**config.mk**
```make
export PLATFORM = asap7
export DESIGN_NAME = seg7_scan_driver
export DESIGN_NICKNAME = d
export VERILOG_FILES = /design/src/rtl/seg7_scan_driver.sv
export SDC_FILE = /design/constraint.sdc
export NUM_CORES = 1
export LEC_CHECK = 0
export ABC_CLOCK_PERIOD_IN_PS = 200
export BUFFER_PORTS_ARGS = -buffer_cell BUFx2_ASAP7_75t_R
export CORE_AREA = 1 1 12.8 13
export CORNER = BC
export DETAILED_ROUTE_END_ITERATION = 8
export DIE_AREA = 0 0 13.8 14
export PLACE_DENSITY = 0.64
export SLEW_MARGIN = 25
export SYNTH_ARGS = -nofsm -noshare
export SYNTH_HDL_FRONTEND = slang
export SYNTH_SLANG_ARGS = --single-unit
```
**constraint.sdc**
```tcl
# times in ps, capacitances in fF
create_clock -name clk -period 200 [get_ports clk]
set_input_delay 20 -clock clk [delete_from_list [all_inputs] [get_ports clk]]
set_output_delay 20 -clock clk [all_outputs]
set_load 2 [all_outputs]
```
**src/rtl/seg7_scan_driver.sv**
```systemverilog
// Time-multiplexed driver for a 4-digit common-anode 7-segment display.
// Latches digits on load; adds leading-zero blanking, decimal points and blink.
module seg7_scan_driver #(
    parameter int unsigned REFRESH_DIV = 50000,
    parameter int unsigned BLINK_DIV   = 25000000
) (
    input  logic        clk,
    input  logic        reset,
    input  logic        load,
    input  logic [15:0] digits,
    input  logic [3:0]  dp_mask,
    input  logic        blank_lz,
    input  logic        blink_en,
    output logic [3:0]  an_n,
    output logic [6:0]  seg_n,
    output logic        dp_n
);

    localparam int unsigned RW = (REFRESH_DIV > 1) ? $clog2(REFRESH_DIV) : 1;
    localparam int unsigned BW = (BLINK_DIV > 1) ? $clog2(BLINK_DIV) : 1;
    localparam logic [RW-1:0] RefreshMax = RW'(REFRESH_DIV - 1);
    localparam logic [BW-1:0] BlinkMax   = BW'(BLINK_DIV - 1);

    logic [15:0]   shadow_q, shadow_d;
    logic [3:0]    shadow_dp_q, shadow_dp_d;
    logic [1:0]    idx_q, idx_d;
    logic [RW-1:0] refresh_q, refresh_d;
    logic [BW-1:0] blink_cnt_q, blink_cnt_d;
    logic          phase_q, phase_d;
    logic [3:0]    an_n_q, an_n_d;
    logic [6:0]    seg_n_q, seg_n_d;
    logic          dp_n_q, dp_n_d;

    logic [3:0]    digit_v;
    logic [6:0]    seg_dec;
    logic [3:0]    lz;
    logic          blink_off;

    always_comb begin
        shadow_d    = load ? digits : shadow_q;
        shadow_dp_d = load ? dp_mask : shadow_dp_q;

        refresh_d = refresh_q + 1'b1;
        idx_d     = idx_q;
        if (refresh_q == RefreshMax) begin
            refresh_d = '0;
            idx_d     = idx_q + 2'd1;
        end

        blink_cnt_d = blink_cnt_q + 1'b1;
        phase_d     = phase_q;
        if (blink_cnt_q == BlinkMax) begin
            blink_cnt_d = '0;
            phase_d     = ~phase_q;
        end
    end

    // A digit is a leading zero when it and every higher digit are zero; ones never blanks.
    always_comb begin
        lz[3] = (shadow_q[15:12] == 4'd0);
        lz[2] = lz[3] && (shadow_q[11:8] == 4'd0);
        lz[1] = lz[2] && (shadow_q[7:4] == 4'd0);
        lz[0] = 1'b0;
    end

    always_comb begin
        digit_v = shadow_q[{idx_q, 2'b00} +: 4];
        case (digit_v)
            4'h0:    seg_dec = 7'b1000000;
            4'h1:    seg_dec = 7'b1111001;
            4'h2:    seg_dec = 7'b0100100;
            4'h3:    seg_dec = 7'b0110000;
            4'h4:    seg_dec = 7'b0011001;
            4'h5:    seg_dec = 7'b0010010;
            4'h6:    seg_dec = 7'b0000010;
            4'h7:    seg_dec = 7'b1111000;
            4'h8:    seg_dec = 7'b0000000;
            4'h9:    seg_dec = 7'b0010000;
            4'hA:    seg_dec = 7'b0001000;
            4'hB:    seg_dec = 7'b0000011;
            4'hC:    seg_dec = 7'b1000110;
            4'hD:    seg_dec = 7'b0100001;
            4'hE:    seg_dec = 7'b0000110;
            default: seg_dec = 7'b0001110;
        endcase
    end

    always_comb begin
        blink_off = blink_en && phase_q;
        an_n_d    = ~(4'b0001 << idx_q);
        seg_n_d   = (blink_off || (blank_lz && lz[idx_q])) ? 7'h7F : seg_dec;
        dp_n_d    = blink_off ? 1'b1 : ~shadow_dp_q[idx_q];
    end

    always_ff @(posedge clk) begin
        if (!reset) begin
            shadow_q    <= '0;
            shadow_dp_q <= '0;
            idx_q       <= '0;
            refresh_q   <= '0;
            blink_cnt_q <= '0;
            phase_q     <= 1'b0;
            an_n_q      <= 4'b1111;
            seg_n_q     <= 7'h7F;
            dp_n_q      <= 1'b1;
        end else begin
            shadow_q    <= shadow_d;
            shadow_dp_q <= shadow_dp_d;
            idx_q       <= idx_d;
            refresh_q   <= refresh_d;
            blink_cnt_q <= blink_cnt_d;
            phase_q     <= phase_d;
            an_n_q      <= an_n_d;
            seg_n_q     <= seg_n_d;
            dp_n_q      <= dp_n_d;
        end
    end

    assign an_n  = an_n_q;
    assign seg_n = seg_n_q;
    assign dp_n  = dp_n_q;

endmodule

```
==> flow_metrics.tcl <==
set metrics [dict create \
    synth_area_leader_cell "DFFHQNx1" \
    drt_iter0_drc 128 \
    path_max_fanout 4 \
    hpwl_um 631 \
    grt_first_pass_wirelength_mm 1.40 \
    fp.dieArea_um2 193 \
    clkTransAtPathRegs_ps 18 \
    setup_viol 0 \
    port_buffers 36 \
    fmax_mhz 5050 \
    via_count 3452 \
    cts_max_level 3 \
    grt_use_total 0.0550 \
    pin_count 37 \
    p_per_area_nw_per_um2 18800 \
    synthTopCellsByArea "DFFHQNx1, NAND2x1, OA211x2" \
    crit_family "simple AND/OR/NAND/NOR gates" \
    die_x_um 13.8 \
    overflow 0 \
    worstPathCellList "OR5x2 -> BUFx3 -> OR4x2 -> OR3x1 -> NAND2x1 -> AND3x1" \
    ys_seq_area_frac 0.431 \
    crit_required_ps 240 \
    drive_gt1_frac 0.439 \
    remaining_drc_errors 0 \
    syn_nets 398 \
    fin_crit_sh 0.990 \
    worstHoldPathType "in -> reg" \
    cts_buffers 9 \
    cts_tree "built" \
    netlist_area_um2 51.4 \
    fp.coreArea_um2 140 \
    use_m4 0.0191 \
    postRouteAntennaNets 0 \
    dp_slack_ps -3.06 \
    busiest_layer "M2" \
    path_class "reg -> reg" \
    max_stage_delay_ps 44 \
    fin_total_pwr_w 0.00119 \
    final_hold_viol_count 0 \
    grt.m3_usage 0.108 \
    yosysWarnings 1 \
    worst_slack_ps 2.07 \
    slowest_stage "OR5x2" \
    grtUsagem2 0.119 \
    place.gp.congestion 0.520 \
    slew_headroom 0.719 \
    grt_setup_unrepaired "true" \
    num_rows 44 \
    tightest_slew_ps 89.8 \
    clk_path_buf_depth 2 \
    critPathBufInv 1 \
    synth.ff_latch_count 76 \
    layout-area-overhead-vs-synth_pct 22.3 \
    diodes 0 \
    p_leak_nw 42.2 \
    fin_util 0.450 \
    cts.sinks 76 \
    max_cap_violations 0 \
    die_y_um 14 \
    clock_latency_ps 47 \
    via_per_inst 6.14 \
    nets 494 \
    grt_max_degree 41 \
    finClkSkew_ps 2.69 \
    syn_inst 373 \
    initial_utilization 0.368 \
    setup.worst_path.start_class "register" \
    first_pass_iters 3 \
    clock_tree.root_cell "BUFx4" \
    yosysTopAreaCellShare 0.431 \
    endpoint_kind "register" \
    grt_pass1_vias 3376 \
    ys_types 32 \
    ir_drop_uv 3780 \
    ys.flop_type "DFFHQNx1" \
    status "finished clean" \
    critPathArrivalTime_ps 238 \
    syn_avg_cell_area_um2 0.138 \
    period_minus_slack_ps 198 \
    wl_um 828 \
    synth-async-reset-ratio 0 \
    wire_per_inst_um 1.47 \
    drv_slew 0 \
]
## worst min-delay path, cell delays in order
cell,delay [ps]
BUFx2,10
BUFx2,12
OA211x2,21
## path summary, 6_finish.rpt
kind	start	slack, ps	end	cells after the start
min reg2reg	blink_cnt_q[20]$_SDFF_PP0_	46	blink_cnt_q[20]$_SDFF_PP0_	2
min	dp_mask[2]	3	shadow_dp_q[2]$_SDFFE_PN0P_	3
max	blink_cnt_q[4]$_SDFF_PP0_	2	blink_cnt_q[10]$_SDFF_PP0_	6
max reg2reg	blink_cnt_q[4]$_SDFF_PP0_	2	blink_cnt_q[10]$_SDFF_PP0_	6
## cell families after synthesis
family                     Yosys count  synth area share
adders and majority gates            1           0.00255
buffers and inverters               50            0.0553
xor gates and xnor gates            12            0.0377
and+or+nand+nor                    170             0.311
AOI/OAI and AO/OA                   64             0.162
DFF                                 76             0.431
## synth_stat cells (all sizes together), types with 3 or more instances
cell,count
OAI21,11
AND3,39
DFFHQN,76
AOI211,5
AO221,4
XNOR2,5
NAND2,53
OR5,8
OR4,17
INV,34
XOR2,7
OR3,19
OR2,10
AO211,5
NOR2,3
AO21,4
OA211,33
BUF,16
AND2,17
## metrics by stage
stage	instance area (um2)	hold WS (ps)	cells	TNS, ps
finish	62.9	3.11	562	0
global placement	58.9	42.3	521	-2.28
global route	62.9	0.197	562	-2.37
detailed placement	58.9	42.4	521	-4.91
CTS	62.6	1.90	559	0
floorplan	51.4	28.5	373	-155
## layout make-up
| class | count | area, um2 |
|---|---|---|
| Tap cell | 88 | 2.57 |
| Sequential cell | 76 | 22.2 |
| Fill cell | 690 | 77.0 |
| Multi-Input combinational cell | 247 | 26.4 |
| Inverter | 34 | 1.49 |
| Clock inverter | 1 | 0.102 |
| Clock buffer | 15 | 1.97 |
| Timing Repair Buffer | 101 | 8.16 |
## registers in the layout, indices dropped and copies added (netlist names)
signal and count:
shadow_dp_q 4, blink_cnt_q 25, phase_q 1, refresh_q 16, shadow_q 16, dp_n 1
an_n 4, idx_q 2, seg_n 7
## layout by cell type, fill, tap and decap left out, drive strengths merged, types with 11 or more instances in the layout
cell    Yosys  final
BUF        16    116
AND2       17     17
AND3       39     39
OR4        17     17
OA211      33     33
NAND2      53     53
OR3        19     19
OAI21      11     11
INV        34     35
DFFHQN     76     76
## per-layer routing
layer  vias to the layer above  wire, um
M7                           -         0
M6                           0         0
M5                           0        28
M4                          29        42
M3                          91       407
M2                        1827       350
M1                        1505         -
## timing repair
item | in CTS | in global routing
endpoints found under the hold margin | 28 | 0
setup buffers | 0 | 3
endpoints found under the setup margin | 0 | 8
hold buffers | 22 | 0
resized for setup | 0 | 2
## power by group
part,leakage (nW),internal (W),switching (W)
Combinational,28.4,0.0000736,0.0000570
Clock,1.71,0.000248,0.000200
Sequential,12.1,0.000592,0.0000152
Note: power is estimated with default switching activity, not from simulation.
